$ cat src/rtl/deserializer_if.sv
// rtl/deserializer_if.sv - serial bit stream and assembled word bundle for the deserializer
// Optional oParity_err signal present when PARITY_CHECK_EN is defined.
interface deserializer_if #(
   parameter int MSG_SIZE = 64
);
   localparam int CW = $clog2(MSG_SIZE) + 1;

   logic                iData_in;
   logic                iData_flag;
   logic                iClear;
   logic [MSG_SIZE-1:0] oData_out;
   logic [CW-1:0]       oCounter;
   logic                oData_valid;
   logic                oOverrun;
`ifdef PARITY_CHECK_EN
   logic                oParity_err;

   modport master (
      output iData_in, iData_flag, iClear,
      input  oData_out, oCounter, oData_valid, oOverrun, oParity_err
   );

   modport slave (
      input  iData_in, iData_flag, iClear,
      output oData_out, oCounter, oData_valid, oOverrun, oParity_err
   );
`else
   modport master (
      output iData_in, iData_flag, iClear,
      input  oData_out, oCounter, oData_valid, oOverrun
   );

   modport slave (
      input  iData_in, iData_flag, iClear,
      output oData_out, oCounter, oData_valid, oOverrun
   );
`endif
endinterface

$ cat src/rtl/deserializer.sv
// rtl/deserializer.sv - MSB-first serial-to-parallel word collector held until consumer clear
// Define PARITY_CHECK_EN to expect a trailing even-parity bit per word and report oParity_err.
module deserializer #(
   parameter int MSG_SIZE = 64
) (
   input  logic            clk,
   input  logic            rst_n,
   input  logic            ena,
   deserializer_if.slave   bus
);
   localparam int CW = $clog2(MSG_SIZE) + 1;

   typedef enum logic [1:0] {
      ST_IDLE   = 2'd0,
      ST_SHIFT  = 2'd1,
      ST_FULL   = 2'd2,
      ST_PARITY = 2'd3
   } state_t;

   state_t              r_state;
   logic [MSG_SIZE-1:0] r_data;
   logic [CW-1:0]       r_count;
   logic                r_valid;
   logic                r_overrun;

   state_t              w_state_nxt;
   logic [MSG_SIZE-1:0] w_data_nxt;
   logic [CW-1:0]       w_count_nxt;
   logic                w_valid_nxt;
   logic                w_overrun_nxt;
   logic                w_restart;
   logic                w_last;
   logic [MSG_SIZE-1:0] w_first_word;

`ifdef PARITY_CHECK_EN
   logic                r_perr;
   logic                w_perr_nxt;
`endif

   assign w_last       = (r_count == CW'(MSG_SIZE - 1));
   assign w_first_word = {{(MSG_SIZE-1){1'b0}}, bus.iData_in};

   always_comb begin
      w_state_nxt   = r_state;
      w_data_nxt    = r_data;
      w_count_nxt   = r_count;
      w_valid_nxt   = r_valid;
      w_overrun_nxt = r_overrun;
      w_restart     = 1'b0;
`ifdef PARITY_CHECK_EN
      w_perr_nxt    = r_perr;
`endif

      case (r_state)
         ST_IDLE, ST_SHIFT: begin
            if (bus.iClear) begin
               w_restart = 1'b1;
            end else if (bus.iData_flag) begin
               w_data_nxt = {r_data[MSG_SIZE-2:0], bus.iData_in};
               if (w_last) begin
`ifdef PARITY_CHECK_EN
                  // Counter stays at MSG_SIZE-1 until the parity bit lands.
                  w_state_nxt = ST_PARITY;
`else
                  w_count_nxt = r_count + CW'(1);
                  w_valid_nxt = 1'b1;
                  w_state_nxt = ST_FULL;
`endif
               end else begin
                  w_count_nxt = r_count + CW'(1);
                  w_state_nxt = ST_SHIFT;
               end
            end
         end
`ifdef PARITY_CHECK_EN
         ST_PARITY: begin
            if (bus.iClear) begin
               w_restart = 1'b1;
            end else if (bus.iData_flag) begin
               w_count_nxt = CW'(MSG_SIZE);
               w_valid_nxt = 1'b1;
               w_perr_nxt  = (^r_data) ^ bus.iData_in;
               w_state_nxt = ST_FULL;
            end
         end
`endif
         ST_FULL: begin
            if (bus.iClear) begin
               w_restart = 1'b1;
            end else if (bus.iData_flag) begin
               w_overrun_nxt = 1'b1;
            end
         end
         default: begin
            w_state_nxt = ST_IDLE;
         end
      endcase

      // A clear empties the word; a same-cycle strobe starts the next frame.
      if (w_restart) begin
         w_valid_nxt = 1'b0;
`ifdef PARITY_CHECK_EN
         w_perr_nxt  = 1'b0;
`endif
         if (bus.iData_flag) begin
            w_data_nxt  = w_first_word;
            w_count_nxt = CW'(1);
            w_state_nxt = ST_SHIFT;
         end else begin
            w_data_nxt  = '0;
            w_count_nxt = '0;
            w_state_nxt = ST_IDLE;
         end
      end
   end

   always_ff @(posedge clk or negedge rst_n) begin
      if (!rst_n) begin
         r_state   <= ST_IDLE;
         r_data    <= '0;
         r_count   <= '0;
         r_valid   <= 1'b0;
         r_overrun <= 1'b0;
`ifdef PARITY_CHECK_EN
         r_perr    <= 1'b0;
`endif
      end else if (ena) begin
         r_state   <= w_state_nxt;
         r_data    <= w_data_nxt;
         r_count   <= w_count_nxt;
         r_valid   <= w_valid_nxt;
         r_overrun <= w_overrun_nxt;
`ifdef PARITY_CHECK_EN
         r_perr    <= w_perr_nxt;
`endif
      end
   end

   assign bus.oData_out   = r_data;
   assign bus.oCounter    = r_count;
   assign bus.oData_valid = r_valid;
   assign bus.oOverrun    = r_overrun;
`ifdef PARITY_CHECK_EN
   assign bus.oParity_err = r_perr;
`endif

endmodule

$ cat src/flat_wrapper.sv
// flat-port wrapper written by rule: the top's interface ports become plain ports
module deserializer_flat 
#(
   parameter int MSG_SIZE = 64
)
  (clk, rst_n, ena, bus_iData_in, bus_iData_flag, bus_iClear, bus_oData_out, bus_oCounter, bus_oData_valid, bus_oOverrun);
  deserializer_if #(.MSG_SIZE(MSG_SIZE)) bus_i ();
  input  logic clk;
  input  logic rst_n;
  input  logic ena;
  input wire logic [$bits(bus_i.iData_in)-1:0] bus_iData_in;
  input wire logic [$bits(bus_i.iData_flag)-1:0] bus_iData_flag;
  input wire logic [$bits(bus_i.iClear)-1:0] bus_iClear;
  output wire logic [$bits(bus_i.oData_out)-1:0] bus_oData_out;
  output wire logic [$bits(bus_i.oCounter)-1:0] bus_oCounter;
  output wire logic [$bits(bus_i.oData_valid)-1:0] bus_oData_valid;
  output wire logic [$bits(bus_i.oOverrun)-1:0] bus_oOverrun;
  assign bus_i.iData_in = bus_iData_in;
  assign bus_i.iData_flag = bus_iData_flag;
  assign bus_i.iClear = bus_iClear;
  assign bus_oData_out = bus_i.oData_out;
  assign bus_oCounter = bus_i.oCounter;
  assign bus_oData_valid = bus_i.oData_valid;
  assign bus_oOverrun = bus_i.oOverrun;
  deserializer #(.MSG_SIZE(MSG_SIZE)) u_core (.clk(clk), .rst_n(rst_n), .ena(ena), .bus(bus_i));
endmodule
$ cat config.mk
export PLATFORM = asap7
export DESIGN_NAME = deserializer_flat
export DESIGN_NICKNAME = d
export VERILOG_FILES = /design/src/rtl/deserializer_if.sv /design/src/rtl/deserializer.sv /design/src/flat_wrapper.sv
export SDC_FILE = /design/constraint.sdc
export NUM_CORES = 1
export LEC_CHECK = 0
export ABC_AREA = 1
export BUFFER_PORTS_ARGS = -buffer_cell BUFx2_ASAP7_75t_R
export CAP_MARGIN = 40
export CELL_PAD_IN_SITES_DETAIL_PLACEMENT = 1
export CELL_PAD_IN_SITES_GLOBAL_PLACEMENT = 2
export CORE_UTILIZATION = 33
export CORNER = BC
export CTS_CLUSTER_SIZE = 30
export DETAILED_ROUTE_END_ITERATION = 8
export HOLD_SLACK_MARGIN = 15.0
export PLACE_DENSITY = 0.76
export SLEW_MARGIN = 15
export SYNTH_ARGS = -nofsm -noshare
export SYNTH_HDL_FRONTEND = slang
export SYNTH_SLANG_ARGS = --single-unit
$ cat constraint.sdc
# times in ps, capacitances in fF
create_clock -name clk -period 178 [get_ports clk]
set_clock_uncertainty 20 [all_clocks]
set_input_delay 35.6 -clock clk [delete_from_list [all_inputs] [get_ports clk]]
set_output_delay 35.6 -clock clk [all_outputs]
set_load 1 [all_outputs]
$ cat asap7_excerpts/config.mk
# Excerpt of asap7/config.mk
# A value set with ?= is a default, which the design's own settings replace.
export DONT_USE_CELLS          = *x1p*_ASAP7* *xp*_ASAP7*
export DONT_USE_CELLS          += SDF* ICG*
export IO_PLACER_H             ?= M4
export IO_PLACER_V             ?= M5
export MIN_ROUTING_LAYER       ?= M2
export MIN_CLK_ROUTING_LAYER   ?= M4
export MAX_ROUTING_LAYER       ?= M7
$ cat asap7_excerpts/tech.lef
# Excerpt of asap7/lef/asap7_tech_1x_201209.lef
LAYER M1
  TYPE ROUTING ;
  DIRECTION VERTICAL ;
  PITCH 0.036 ;
  WIDTH 0.018 ;
END M1
LAYER M2
  TYPE ROUTING ;
  DIRECTION HORIZONTAL ;
  WIDTH 0.018 ;
  PITCH 0.045 0.036 ;
END M2
LAYER M3
  TYPE ROUTING ;
  DIRECTION VERTICAL ;
  PITCH 0.036 ;
  WIDTH 0.018 ;
END M3
LAYER M4
  TYPE ROUTING ;
  DIRECTION HORIZONTAL ;
  PITCH 0.048 ;
  WIDTH 0.024 ;
END M4
LAYER M5
  TYPE ROUTING ;
  DIRECTION VERTICAL ;
  PITCH 0.048 ;
  WIDTH 0.024 ;
END M5
LAYER M6
  TYPE ROUTING ;
  DIRECTION HORIZONTAL ;
  PITCH 0.064 ;
  WIDTH 0.032 ;
END M6
LAYER M7
  TYPE ROUTING ;
  DIRECTION VERTICAL ;
  PITCH 0.064 ;
  WIDTH 0.032 ;
  TYPE ROUTING ;
  DIRECTION VERTICAL ;
END M7
# Excerpt of asap7/lef/asap7sc7p5t_28_R_1x_220121a.lef
SITE asap7sc7p5t
  CLASS CORE ;
  SIZE 0.054 BY 0.270 ;
END asap7sc7p5t
$ cat asap7_excerpts/setRC.tcl
# Excerpt of asap7/setRC.tcl
# Resistance in kohm and capacitance in fF, per um of wire. Final timing uses extracted values instead.
set_layer_rc -layer M2 -resistance 4.62311E-02 -capacitance 1.84542E-01
set_layer_rc -layer M3 -resistance 3.63251E-02 -capacitance 1.53955E-01
set_layer_rc -layer M4 -resistance 2.03083E-02 -capacitance 1.89434E-01
set_layer_rc -layer M5 -resistance 1.93005E-02 -capacitance 1.71593E-01
set_layer_rc -layer M6 -resistance 1.18619E-02 -capacitance 1.76146E-01
set_layer_rc -layer M7 -resistance 1.25311E-02 -capacitance 1.47030E-01
set_wire_rc -signal -resistance 3.23151E-02 -capacitance 1.73323E-01
set_wire_rc -clock -resistance 5.13971E-02 -capacitance 1.44549E-01
$ cat asap7_excerpts/cells.lib
/* Excerpt of the cell library that the flow read, with its values unchanged. Cells: for some kinds
   of gate, the type with the most instances after synthesis of the first run. Some cells of the
   worst setup path after synthesis of the first run are included. Some of that path's arcs have
   their delay table, with only the index points near the path's slews and loads. The other tables
   are samples, cut to their first index points. All files have the units and conditions of the
   first. Everything else is left out. */
/* asap7/lib/NLDM/asap7sc7p5t_AO_RVT_FF_nldm_211120.lib.gz */
library (asap7sc7p5t_AO_RVT_FF_nldm_211120) {
  delay_model : table_lookup;
  capacitive_load_unit (1,ff);
  leakage_power_unit : "1pW";
  time_unit : "1ps";
  voltage_unit : "1V";
  nom_temperature : 0;
  nom_voltage : 0.77;
  operating_conditions (PVT_0P77V_0C) {
    process : 1;
    temperature : 0;
    voltage : 0.77;
  }
  cell (AO21x1_ASAP7_75t_R) {
    area : 0.08748;
    leakage_power () {
      value : 82.0151;
    }
    pin (Y) {
      direction : output;
      function : "(A1 * A2) + (B)";
      max_capacitance : 46.08;
    }
    pin (A1) {
      direction : input;
      capacitance : 0.620008;
    }
    pin (A2) {
      direction : input;
      capacitance : 0.634173;
    }
    pin (B) {
      direction : input;
      capacitance : 0.634463;
    }
  }
}
/* asap7/lib/NLDM/asap7sc7p5t_INVBUF_RVT_FF_nldm_220122.lib.gz */
library (asap7sc7p5t_INVBUF_RVT_FF_nldm_211120) {
  lu_table_template (delay_template_7x7_x1) {
    variable_1 : input_net_transition;
    variable_2 : total_output_net_capacitance;
  }
  cell (BUFx4f_ASAP7_75t_R) {
    area : 0.11664;
    pin (Y) {
      direction : output;
      function : "A";
      max_capacitance : 184.32;
      timing () {
        related_pin : "A";
        timing_sense : positive_unate;
        timing_type : combinational;
        cell_fall (delay_template_7x7_x1) {
          index_1 ("10, 20");
          index_2 ("2.88, 5.76");
          values ( \
            "14.5053, 16.6978", \
            "17.5658, 19.7144" \
          );
        }
      }
    }
    pin (A) {
      direction : input;
      capacitance : 1.08995;
    }
  }
  cell (INVx1_ASAP7_75t_R) {
    area : 0.04374;
    leakage_power () {
      value : 32.6162;
    }
    pin (Y) {
      direction : output;
      function : "!A";
      max_capacitance : 46.08;
      timing () {
        related_pin : "A";
        timing_sense : negative_unate;
        timing_type : combinational;
        cell_rise (delay_template_7x7_x1) {
          index_1 ("10, 20, 40, 80");
          index_2 ("1.44, 2.88, 5.76, 11.52");
          values ( \
            "8.77241, 12.5882, 20.1878, 35.2695", \
            "11.5546, 16.0743, 23.6779, 38.7117", \
            "15.3862, 21.4407, 30.6086, 45.8807", \
            "20.7902, 28.861, 41.2033, 59.6935" \
          );
        }
      }
    }
    pin (A) {
      direction : input;
      capacitance : 0.683716;
    }
  }
}
/* asap7/lib/NLDM/asap7sc7p5t_SIMPLE_RVT_FF_nldm_211120.lib.gz */
library (asap7sc7p5t_SIMPLE_RVT_FF_nldm_250407) {
  lu_table_template (delay_template_7x7) {
    variable_1 : input_net_transition;
    variable_2 : total_output_net_capacitance;
  }
  power_lut_template (power_template_7x7) {
    variable_1 : input_transition_time;
    variable_2 : total_output_net_capacitance;
  }
  cell (AND2x2_ASAP7_75t_R) {
    area : 0.08748;
    pin (Y) {
      direction : output;
      function : "(A * B)";
      max_capacitance : 92.16;
      timing () {
        related_pin : "B";
        timing_sense : positive_unate;
        timing_type : combinational;
        cell_rise (delay_template_7x7) {
          index_1 ("20, 40");
          index_2 ("1.44, 2.88");
          values ( \
            "18.674, 21.1732", \
            "22.2, 24.7497" \
          );
        }
      }
    }
    pin (A) {
      direction : input;
      capacitance : 0.565527;
    }
    pin (B) {
      direction : input;
      capacitance : 0.577011;
    }
  }
  cell (AND3x1_ASAP7_75t_R) {
    area : 0.08748;
    cell_leakage_power : 64.4823;
    leakage_power () {
      value : 64.4823;
    }
    pin (Y) {
      direction : output;
      function : "(A * B * C)";
      max_capacitance : 46.08;
      internal_power () {
        related_pin : "C";
        rise_power (power_template_7x7) {
          index_1 ("5, 10, 20");
          index_2 ("0.72, 1.44, 2.88");
          values ( \
            "0.362125, 0.371959, 0.383826", \
            "0.351447, 0.361175, 0.373079", \
            "0.34154, 0.347904, 0.358508" \
          );
        }
      }
    }
    pin (A) {
      direction : input;
      capacitance : 0.653322;
    }
    pin (B) {
      direction : input;
      capacitance : 0.612447;
    }
    pin (C) {
      direction : input;
      capacitance : 0.645417;
    }
  }
  cell (NOR2x1_ASAP7_75t_R) {
    area : 0.08748;
    pin (Y) {
      direction : output;
      function : "(!A * !B)";
      max_capacitance : 46.08;
      timing () {
        related_pin : "B";
        timing_sense : negative_unate;
        timing_type : combinational;
        cell_fall (delay_template_7x7) {
          index_1 ("20, 40");
          index_2 ("1.44, 2.88, 5.76");
          values ( \
            "11.4265, 15.6103, 22.5113", \
            "14.5169, 20.0074, 28.5541" \
          );
        }
      }
    }
    pin (A) {
      direction : input;
      capacitance : 1.08944;
    }
    pin (B) {
      direction : input;
      capacitance : 1.10419;
    }
  }
}
/* asap7/lib/NLDM/asap7sc7p5t_SEQ_RVT_FF_nldm_220123.lib */
library (asap7sc7p5t_SEQ_RVT_FF_nldm_220123) {
  lu_table_template (delay_template_7x7) {
    variable_1 : input_net_transition;
    variable_2 : total_output_net_capacitance;
  }
  power_lut_template (passive_power_template_7x1) {
    variable_1 : input_transition_time;
  }
  cell (DFFASRHQNx1_ASAP7_75t_R) {
    area : 0.37908;
    leakage_power () {
      value : 190.671;
    }
    pin (QN) {
      direction : output;
      function : "IQN";
      max_capacitance : 46.08;
      timing () {
        related_pin : "CLK";
        timing_sense : non_unate;
        timing_type : rising_edge;
        cell_fall (delay_template_7x7) {
          index_1 ("5, 10");
          index_2 ("0.72, 1.44");
          values ( \
            "36.5224, 40.4407", \
            "38.0546, 41.9779" \
          );
        }
      }
    }
    pin (CLK) {
      direction : input;
      capacitance : 0.503152;
      internal_power () {
        when : "(!D * !RESETN * !SETN * !QN)";
        rise_power (passive_power_template_7x1) {
          index_1 ("5, 10");
          values ( \
            "0.3345, 0.32966" \
          );
        }
      }
    }
    pin (D) {
      direction : input;
      capacitance : 0.623429;
    }
    pin (RESETN) {
      direction : input;
      capacitance : 0.802909;
    }
    pin (SETN) {
      direction : input;
      capacitance : 1.16446;
    }
    ff (IQN,IQNN) {
      clear : "!SETN";
      clocked_on : "CLK";
      next_state : "!D";
      preset : "!RESETN";
    }
  }
}
# Use of the excerpt's cells after synthesis of the first run
[synth_cell_usage] cell="INVx1" n=80 area_um2=3.499
[synth_cell_usage] cell="DFFASRHQNx1" n=75 area_um2=28.431
[synth_cell_usage] cell="AND3x1" n=64 area_um2=5.599
[synth_cell_usage] cell="AO21x1" n=50 area_um2=4.374
[synth_cell_usage] cell="NOR2x1" n=15 area_um2=1.312
[synth_cell_usage] cell="AND2x2" n=4 area_um2=0.350
[synth_cell_usage] cell="BUFx4f" n=1 area_um2=0.117
[synth_cell_usage] cell="other types (14)" n=69 area_um2=6.794
[synth_cell_usage] cell="all cells" n=358 area_um2=50.476

# Slew, load and delay along the worst setup path after synthesis of the first run
# OpenSTA, ideal clock, no wires.
[synth_path_start] kind="reg-to-reg" launch_clk_at_ps=0.0
[synth_path_arcs] cell="DFFASRHQNx1" arc="CLK to QN" edges="rise to fall" input_transition_ps=0.0 fanout=1 load_cap_fF=1.09 cell_delay_ps=37.0 out_arrival_ps=37.0
[synth_path_arcs] cell="BUFx4f" arc="A to Y" edges="fall to fall" input_transition_ps=16.8 fanout=6 load_cap_fF=5.26 cell_delay_ps=18.4 out_arrival_ps=55.4
[synth_path_arcs] cell="OAI21x1" arc="A1 to Y" edges="fall to rise" input_transition_ps=10.1 fanout=6 load_cap_fF=5.26 cell_delay_ps=20.8 out_arrival_ps=76.2
[synth_path_arcs] cell="NOR2x1" arc="B to Y" edges="rise to fall" input_transition_ps=37.6 fanout=5 load_cap_fF=5.04 cell_delay_ps=25.7 out_arrival_ps=101.9
[synth_path_arcs] cell="INVx1" arc="A to Y" edges="fall to rise" input_transition_ps=32.2 fanout=3 load_cap_fF=3.33 cell_delay_ps=20.7 out_arrival_ps=122.6
[synth_path_arcs] cell="AND2x2" arc="B to Y" edges="rise to rise" input_transition_ps=26.9 fanout=1 load_cap_fF=1.13 cell_delay_ps=19.3 out_arrival_ps=142.0
[synth_path_arcs] cell="AND2x4" arc="A to Y" edges="rise to rise" input_transition_ps=8.0 fanout=1 load_cap_fF=0.62 cell_delay_ps=12.8 out_arrival_ps=154.8
[synth_path_end] arrival_time_ps=154.8 required_ps=143.5 path_slack_ps=-11.3

==> flow_metrics.env, run 1 <==
export IMPL_multi_input_area_sq_um=16.7
export IMPL_setup_viol=63
export IMPL_yosysMostFrequentCell="INVx1"
export IMPL_worst_slack_ps=-7.08
export IMPL_pwr_share_comb_pct=40.9
export IMPL_cp_top_family="flip-flops"
export IMPL_track_usage_pct=6.82
export IMPL_intPower_mw=0.872
export IMPL_slew_limit_headroom_pct=63.2
export IMPL_initial_utilization_pct=33.7
export IMPL_netlist_area_sq_um=50.5
export IMPL_final_area_sq_um=70.8
export IMPL_grt_max_degree=50
export IMPL_timing_hold_ws_ps=14.9
export IMPL_synthTopCellsByArea="DFFASRHQNx1 56%, AND3x1 11%, AO21x1 8.7%"
export IMPL_synth_simple_area_share_pct=16.6
export IMPL_clock_latency_ps=47
export IMPL_synthCells=358
export IMPL_worst_pin_slew_ps=118
export IMPL_detail_route_antenna_nets=0
export IMPL_synth_cell_types=21
export IMPL_cp_start_kind="register"
export IMPL_drc_errors=0
export IMPL_dieWidth_um=14.4
export IMPL_hpwl_um=755
export IMPL_p_per_area_nw_per_um2=19700
export IMPL_critPathKind="register to register"
export IMPL_leakagePower_nw=39.3
export IMPL_grt_pass1_wl_um=1790
export IMPL_synth_comb_area_leader="simple AND/OR/NAND/NOR gates"
export IMPL_cts_root_buffer_cell="BUFx4"
export IMPL_dpl_worst_slack_ps=-10.2
export IMPL_gp_congestion=0.506
export IMPL_syn_area_per_cell_sq_um=0.141
export IMPL_dr_total_vias=3908
export IMPL_slowest_delay_ps=52
export IMPL_vdd_ir_drop_max_mv=4.51
export IMPL_swShare_pct=37.5
export IMPL_grt_overflow_total=0
export IMPL_io_pins=79
export IMPL_crit_buf_inv=2
export IMPL_synth_ff_type="DFFASRHQNx1"
export IMPL_finalNonFillerCells=673
export IMPL_vias_per_cell=5.81
export IMPL_diodes=0
export IMPL_num_rows=45
export IMPL_seqCellArea_sq_um=28.4
export IMPL_async_flop_share_pct=100
export IMPL_die_h_um=14.4
export IMPL_p_switching_mw=0.523
export IMPL_dr_pass1_iters=2
export IMPL_grt_busiest_layer="M2"
export IMPL_grt_use_m2_pct=15.5
export IMPL_tritoncts="done"
export IMPL_clock_sinks=75
export IMPL_slowest_stage="DFFASRHQNx1"
export IMPL_placed_area_sq_um=63.2
export IMPL_path_cells="OAI21x1, AOI21x1, BUFx6f, BUFx6f, AO21x1, AND2x4"
export IMPL_fmaxAchievable_mhz=5400
export IMPL_path_common_cell="BUFx6f"
export IMPL_synth_top_area_share_pct=56.3
export IMPL_synth_compound_area_share_pct=16.3
export IMPL_required_ps=193
export IMPL_worstPathMaxFanout=6
export IMPL_synth_seq_cells=75
export IMPL_num_fill_cells=1058
export IMPL_seq_power_share_pct=31.4
export IMPL_final_period_utilization_pct=104
export IMPL_cts_path_max_buffers=2
export IMPL_arrival_ps=200
export IMPL_maxSlewViolCount=0
export IMPL_rsz0062_at_grt="yes"
export IMPL_grtUsagem3_pct=12.9
export IMPL_yosysTopAreaCell="DFFASRHQNx1"
export IMPL_fp_coreArea_sq_um=150
export IMPL_drive_above_1_share_pct=40.3
export IMPL_power_mw=1.39
export IMPL_dieArea_sq_um=206
export IMPL_routedWlPerCell_um=1.70
export IMPL_grt_util_m4_pct=2.28
export IMPL_setup_tns_ps=-239
export IMPL_numPlacedInstances=603
export IMPL_nets=585
export IMPL_synth_commonest_cells="80 x INVx1, 75 x DFFASRHQNx1, 64 x AND3x1"
export IMPL_status="finished, violations left"
export IMPL_p_clk_share_pct=27.8
export IMPL_wl_um=1150
export IMPL_htree_levels=3
export IMPL_syn_to_final_growth_pct=40.2
export IMPL_yosys_warnings=1
export IMPL_synth_fa_ha_area_share_pct=0
export IMPL_hold_path_class="input port to asynchronous set/reset pin"
export IMPL_hold_viol=0
export IMPL_cts_clk_slew_worst_paths_ps=17
export IMPL_fin_util_pct=47.3
export IMPL_violations="negative setup slack"
export IMPL_grt_pass1_vias=3582
export IMPL_port_buffers=78
export IMPL_end_kind="register"
export IMPL_min_period_ps=185
export IMPL_cap_violations=0
export IMPL_synth_xor_area_share_pct=0
export IMPL_drt_iter0_markers=50
export IMPL_numCtsBuffers=9
export IMPL_yosysSeqAreaShare_pct=56.3
## kinds of logic (layout without fill, tap and decap cells)
| logic type | Yosys count | count (layout) |
|---|---|---|
| buf+inv | 103 | 254 |
| compound gates | 85 | 85 |
| simple gates | 94 | 94 |
| other cells | 1 | 75 |
| flops | 75 | 75 |
## final timing paths
path	startpoint	end	slack (ps)	cells after the start
min reg2reg	u_core.bus.oData_out[63]	u_core.bus.oData_out[63]	29	2
max reg2reg	u_core.r_state[1]	u_core.bus.oCounter[1]	-7	6
max	u_core.r_state[1]	u_core.bus.oCounter[1]	-7	6
min in group clk	bus_iClear	u_core.r_state[0]	24	6
max in group asynchronous	rst_n	u_core.bus.oCounter[0]	57	6
min	rst_n	u_core.bus.oData_out[50]	15	5
## layout make-up
type                            count  share of cell area [%]
Tap cell                           90                    3.71
Sequential cell                    75                    40.2
Tie cell                           75                    4.63
Timing Repair Buffer              158                    20.1
Multi-Input combinational cell    179                    23.6
Inverter                           81                    5.68
Clock buffer                       13                    1.85
Clock inverter                      2                   0.206
## power by group through the flow
stage | registers [mW] | logic, mW | clock network (mW)
finish | 0.437 | 0.570 | 0.387
global route | 0.439 | 0.597 | 0.414
CTS | 0.438 | 0.507 | 0.397
detailed placement | 0.453 | 0.414 | 0
global placement | 0.452 | 0.412 | 0
floorplan | 0.452 | 0.300 | 0
## registers in the layout (all words and copies together) (netlist names)
register                count
u_core.bus.oOverrun         1
u_core.bus.oCounter         7
u_core.bus.oData_out       64
u_core.bus.oData_valid      1
u_core.r_state              2
## layer usage
layer  wire, um  vias to the layer above
M1            -                     1493
M2          471                     2200
M3          561                      162
M4           72                       53
M5           41                        0
M6            0                        0
M7            0                        -
## what timing repair did
action,4_1_cts,5_1_grt
setup endpoints to repair,80,110
hold buffers,13,1
gates resized for setup,21,40
gates cloned,3,2
setup buffers,12,24
pin swaps,44,10
hold endpoints to repair,79,1
## layout by cell type (no fill, tap or decap)
master,instances
BUFx4f,1
OA21x2,1
DFFASRHQNx1,75
AND2x4,1
AND3x1,63
INVx2,31
BUFx4,10
OAI21x1,3
NOR2x1,13
BUFx2,86
INVx1,49
NAND3x1,1
INVx3,3
AOI211x1,1
BUFx6f,18
NAND2x1,8
TIEHIx1,75
AND3x2,1
NOR2x2,2
AND2x2,4
BUFx12f,3
AOI21x1,10
BUFx3,52
AO21x1,49
OR5x1,1
BUFx8,1
AO21x2,21
## worst min-delay path, stage by stage
cell and delay (ps):
BUFx2 10, BUFx2 11, BUFx2 11, BUFx2 12, BUFx6f 18
Power figures use the tool's default switching activity.
==> inputs of run 2 (changes only) <==
REMOVE_ABC_BUFFERS = 1   (was default)
==> run 2 against run 1 <==
Effect of this change:
- the run still ends with negative setup slack unresolved
- maximum frequency shrank 0.23%
- setup slack worse by 0.42 ps
- final area is 1.4% higher
- register-to-register slack is essentially flat
- wire length grew 2.4%
- via count grew 0.46%
- utilization grew 0.68 points
- global-route usage rose by 0.11 points
- die area stayed put
- critical path depth grew 1
- sequential share of layout area is 0.57 points lower
==> flow_metrics.env, run 2 (synthesis results as in run 1) <==
export IMPL_tritoncts="done"
export IMPL_die_h_um=14.4
export IMPL_cts_path_max_buffers=2
export IMPL_final_period_utilization_pct=104
export IMPL_num_rows=45
export IMPL_cts_clk_slew_worst_paths_ps=17
export IMPL_dieArea_sq_um=206
export IMPL_setup_tns_ps=-385
export IMPL_clock_sinks=75
export IMPL_dieWidth_um=14.4
export IMPL_drt_iter0_markers=85
export IMPL_final_common_cell="BUFx2"
export IMPL_fp_coreArea_sq_um=150
export IMPL_layout_common_cells="84 x BUFx2, 75 x DFFASRHQNx1, 75 x TIEHIx1, 63 x AND3x1, 57 x INVx1"
export IMPL_critPathKind="register to register"
export IMPL_arrival_ps=200
export IMPL_detail_route_antenna_nets=0
export IMPL_r2r_start="u_core.r_state[1]"
export IMPL_leakagePower_nw=40.4
export IMPL_ff2ff_path_depth=7
export IMPL_cap_violations=0
export IMPL_dr_pass1_iters=2
export IMPL_worstHoldEndpoint="u_core.bus.oData_valid"
export IMPL_cp_start_kind="register"
export IMPL_violations="negative setup slack"
export IMPL_grt_pass1_wl_um=1830
export IMPL_rsz0062_at_grt="yes"
export IMPL_largest_reg_flops=64
export IMPL_hold_path_class="register to register"
export IMPL_placed_area_sq_um=63.5
export IMPL_finalNonFillerCells=670
export IMPL_io_pins=79
export IMPL_grt_pass1_vias=3683
export IMPL_numPlacedInstances=607
export IMPL_required_ps=193
export IMPL_dr_total_vias=3926
export IMPL_vdd_ir_drop_max_mv=4.55
export IMPL_grt_overflow_total=0
export IMPL_worstPathMaxFanout=5
export IMPL_initial_utilization_pct=33.7
export IMPL_grt_max_degree=34
export IMPL_port_buffers=78
export IMPL_hold_viol=0
export IMPL_ff2ff_setup_slack_ps=-7
export IMPL_maxSlewViolCount=0
export IMPL_hpwl_um=771
export IMPL_routedWlPerCell_um=1.75
export IMPL_track_usage_pct=6.94
export IMPL_diodes=0
export IMPL_p_per_area_nw_per_um2=21200
export IMPL_fmaxAchievable_mhz=5390
export IMPL_htree_levels=3
export IMPL_numCtsBuffers=9
export IMPL_min_from="u_core.bus.oData_valid"
export IMPL_nets=581
export IMPL_setup_viol=75
export IMPL_cts_root_buffer_cell="BUFx4"
export IMPL_min_period_ps=185
export IMPL_drive_above_1_share_pct=39.5
export IMPL_end_kind="register"
export IMPL_syn_to_final_growth_pct=42.3
export IMPL_clock_latency_ps=47
export IMPL_status="finished, violations left"
export IMPL_gp_congestion=0.517
export IMPL_drc_errors=0
export IMPL_slew_limit_headroom_pct=80.3
export IMPL_vias_per_cell=5.86
export IMPL_min_path_cells=1
export IMPL_worst_slack_ps=-7.50
export IMPL_final_area_sq_um=71.8
export IMPL_wl_um=1170
export IMPL_regToRegEndpoint="u_core.bus.oCounter[6]"
export IMPL_worst_pin_slew_ps=62.9
## run 2: stage by stage
step,util (%),total power [mW],hold WS (ps),setup WS (ps)
floorplan,-,0.684,-1.30,-217
global placement,42.4,0.866,19.2,-4.87
detailed placement,42.4,0.868,19.0,-8.78
CTS,46.4,1.46,19.3,-6.57
global route,48.0,1.58,19.8,-12.8
finish,48.0,1.52,19.8,-7.50
## run 2: worst max-delay path by stage
stage | from | endpoint | slack [ps] | depth (start not counted)
finish | u_core.r_state[1] | u_core.bus.oCounter[6] | -7 | 7
global route | u_core.r_state[1] | u_core.bus.oCounter[6] | -13 | 7
CTS | u_core.bus.oCounter[6] | bus_oCounter[6] | -7 | 2
detailed placement | u_core.r_state[1] | u_core.bus.oCounter[6] | -9 | 7
global placement | u_core.r_state[1] | u_core.bus.oCounter[6] | -5 | 7
floorplan | u_core.r_state[1] | u_core.bus.oData_out[42] | -217 | 4
## run 2: layout make-up
type	count	area [sq um]
Sequential cell	75	28.4
Fill cell	1023	77.8
Inverter	81	3.91
Multi-Input combinational cell	179	17.1
Tap cell	90	2.62
Timing Repair Buffer	154	14.5
Tie cell	75	3.28
Clock buffer	16	1.95
## run 2: power by group
part	switching, mW	internal (mW)	leakage, nW
registers	0.0265	0.415	7.56
clock network	0.211	0.267	1.58
logic	0.304	0.297	31.3
## run 2: what timing repair did
action                     CTS  global route
setup buffers               13            12
gates resized for setup     38            41
pin swaps                   26            21
hold endpoints to repair    79             0
hold buffers                14             0
gates cloned                 7             1
setup endpoints to repair   77           103
## run 2: critical path: stages, from the launching register on
cell and delay (ps):
DFFASRHQNx1 53, OAI21x1 20, BUFx6f 19, NOR2x2 10, BUFx3 17, AOI21x1 12
NOR2x1 11, AOI21x1 10
## run 2: routing by layer
layer | track usage [%] | wire (um) | vias to the layer above
M1 | - | - | 1486
M2 | 16.4 | 504 | 2227
M6 | 0 | 0 | 0
M3 | 12.6 | 547 | 167
M7 | 0 | 0 | -
M5 | 2.86 | 42 | 0
M4 | 2.32 | 81 | 46
==> inputs of run 3 (changes only) <==
ABC_AREA = default   (was 1)
CORE_UTILIZATION = 34   (was 33)
PLACE_DENSITY = 0.75   (was 0.76)
==> run 3 against run 2 <==
Effect of this change:
- synthesized cell count down 22%
- synthesized area fell by 6.5%
- final cell count down 4.5%
- sequential share of layout area grew 0.26 points
- the flow still finishes with violations (negative setup slack)
- clock power down 11%
- maximum frequency decreased by 1.2%
- utilization up 4.4 points
- combinational power is 65% lower
- largest cell class unchanged
- sequential cell count unchanged
==> flow_metrics.env, run 3 <==
export IMPL_setup_tns_ps=-101
export IMPL_grt_overflow_total=0
export IMPL_violations="negative setup slack"
export IMPL_gp_congestion=0.504
export IMPL_routedWlPerCell_um=1.71
export IMPL_slowest_delay_ps=45
export IMPL_critPathKind="register to register"
export IMPL_finalNonFillerCells=640
export IMPL_vias_per_cell=5.69
export IMPL_hold_path_class="input port to register"
export IMPL_synth_ff_type="DFFASRHQNx1"
export IMPL_min_period_ps=188
export IMPL_cts_path_max_buffers=2
export IMPL_diodes=0
export IMPL_p_per_area_nw_per_um2=14200
export IMPL_dieArea_sq_um=190
export IMPL_yosysMostFrequentCell="INVx1"
export IMPL_largest_reg_flops=64
export IMPL_fmaxAchievable_mhz=5330
export IMPL_layout_common_cells="102 x BUFx3, 87 x BUFx2, 75 x DFFASRHQNx1, 75 x TIEHIx1, 71 x INVx1"
export IMPL_grt_pass1_wl_um=1700
export IMPL_netlist_area_sq_um=47.2
export IMPL_cp_start_kind="register"
export IMPL_fp_coreArea_sq_um=136
export IMPL_worstPathMaxFanout=2
export IMPL_cp_top_family="simple AND/OR/NAND/NOR gates"
export IMPL_num_fill_cells=940
export IMPL_dr_pass1_iters=3
export IMPL_drc_errors=0
export IMPL_rsz0062_at_grt="yes"
export IMPL_path_common_cell="OR4x2"
export IMPL_final_common_cell="BUFx3"
export IMPL_hpwl_um=691
export IMPL_num_rows=43
export IMPL_arrival_ps=200
export IMPL_async_flop_share_pct=100
export IMPL_wl_um=1100
export IMPL_maxSlewViolCount=0
export IMPL_final_period_utilization_pct=105
export IMPL_vdd_ir_drop_max_mv=4.02
export IMPL_status="finished, violations left"
export IMPL_synth_cell_types=24
export IMPL_synth_commonest_cells="77 x INVx1, 75 x DFFASRHQNx1, 63 x OAI22x1"
export IMPL_drive_above_1_share_pct=44.4
export IMPL_synthCells=278
export IMPL_grt_max_degree=46
export IMPL_worst_slack_ps=-9.70
export IMPL_numCtsBuffers=9
export IMPL_die_h_um=13.8
export IMPL_dpl_worst_slack_ps=-9.98
export IMPL_numPlacedInstances=523
export IMPL_syn_area_per_cell_sq_um=0.170
export IMPL_synth_seq_cells=75
export IMPL_worst_pin_slew_ps=109
export IMPL_yosysSeqAreaShare_pct=60.2
export IMPL_power_mw=1.02
export IMPL_initial_utilization_pct=34.7
export IMPL_io_pins=79
export IMPL_cts_root_buffer_cell="BUFx4"
export IMPL_end_kind="register"
export IMPL_port_buffers=78
export IMPL_m2_length_um=431
export IMPL_clock_latency_ps=47
export IMPL_final_area_sq_um=71.3
export IMPL_tritoncts="done"
export IMPL_crit_buf_inv=0
export IMPL_synth_top_area_share_pct=60.2
export IMPL_timing_hold_ws_ps=16.9
export IMPL_yosys_warnings=1
export IMPL_syn_to_final_growth_pct=51.2
export IMPL_track_usage_pct=6.88
export IMPL_required_ps=190
export IMPL_fin_util_pct=52.4
export IMPL_setup_viol=51
export IMPL_detail_route_antenna_nets=0
export IMPL_slew_limit_headroom_pct=65.9
export IMPL_m4_length_um=75
export IMPL_dr_total_vias=3643
export IMPL_path_cells="OR4x2, OR4x2, OR5x1, NAND2x1"
export IMPL_hold_viol=0
export IMPL_htree_levels=3
export IMPL_grt_pass1_vias=3511
export IMPL_cts_clk_slew_worst_paths_ps=19
export IMPL_placed_area_sq_um=59.8
export IMPL_slowest_stage="DFFASRHQNx1"
export IMPL_clock_sinks=75
export IMPL_leakagePower_nw=40.2
export IMPL_dieWidth_um=13.8
export IMPL_yosysTopAreaCell="DFFASRHQNx1"
export IMPL_synthTopCellsByArea="DFFASRHQNx1 60%, OAI22x1 19%, INVx1 7.1%"
export IMPL_cap_violations=0
export IMPL_drt_iter0_markers=89
export IMPL_nets=555
export IMPL_wl_m3_um=563
run 3: power by group:
group	switching, mW	total [mW]	internal, mW
logic	0.116	0.212	0.0963
clock network	0.210	0.424	0.215
registers	0.00720	0.378	0.371
run 3: final timing paths:
path | start | depth (start not counted) | to | slack (ps)
min reg2reg | u_core.bus.oData_out[0] | 1 | u_core.bus.oData_out[1] | 19
min | bus_iClear | 4 | u_core.r_state[0] | 17
min in group asynchronous | rst_n | 5 | u_core.bus.oData_out[45] | 18
max | u_core.bus.oCounter[1] | 4 | u_core.r_state[1] | -10
max in group asynchronous | rst_n | 6 | u_core.bus.oData_out[0] | 66
max reg2reg | u_core.bus.oCounter[1] | 4 | u_core.r_state[1] | -10
run 3: kinds of logic (layout without fill, tap and decap cells):
kind of cell           count (synthesis)  after routing  share of synthesized area (%)
buffers and inverters                 94            295                           10.3
flip-flops                            75             75                           60.2
AND/OR/NAND/NOR                       20             20                           4.11
other                                  1             75                         0.0927
XOR/XNOR                               1              1                          0.340
AO/OA/AOI/OAI                         87             88                           24.9
run 3: final cells by class:
cell class                      instances  area, sq um  area share, %
Clock buffer                           15         1.62           2.27
Timing Repair Buffer                  202         17.9           25.1
Clock inverter                          1       0.0729          0.102
Multi-Input combinational cell        109         14.1           19.7
Inverter                               77         3.47           4.86
Tap cell                               86         2.51           3.52
Tie cell                               75         3.28           4.60
Sequential cell                        75         28.4           39.9
run 3: worst register-to-register path, stage delays in order (launching register included):
cell and delay [ps]:
DFFASRHQNx1 45, OR4x2 35, OR4x2 31, OR5x1 33
NAND2x1 9
run 3: what timing repair did:
action | CTS | global route
hold endpoints to repair | 84 | 0
setup buffers | 68 | 14
gates cloned | 1 | 4
pin swaps | 5 | 46
endpoints found under the setup margin | 136 | 65
resized for setup | 15 | 22
hold buffers | 14 | 0
run 3: routing by layer:
layer,vias to the layer above,share of wire (%),GRT usage (%)
M3,167,51,13.8
M4,40,6.8,2.15
M2,2051,39,15.6
M5,0,2.5,2.16
M1,1385,-,-
M7,-,0,0
M6,0,0,0
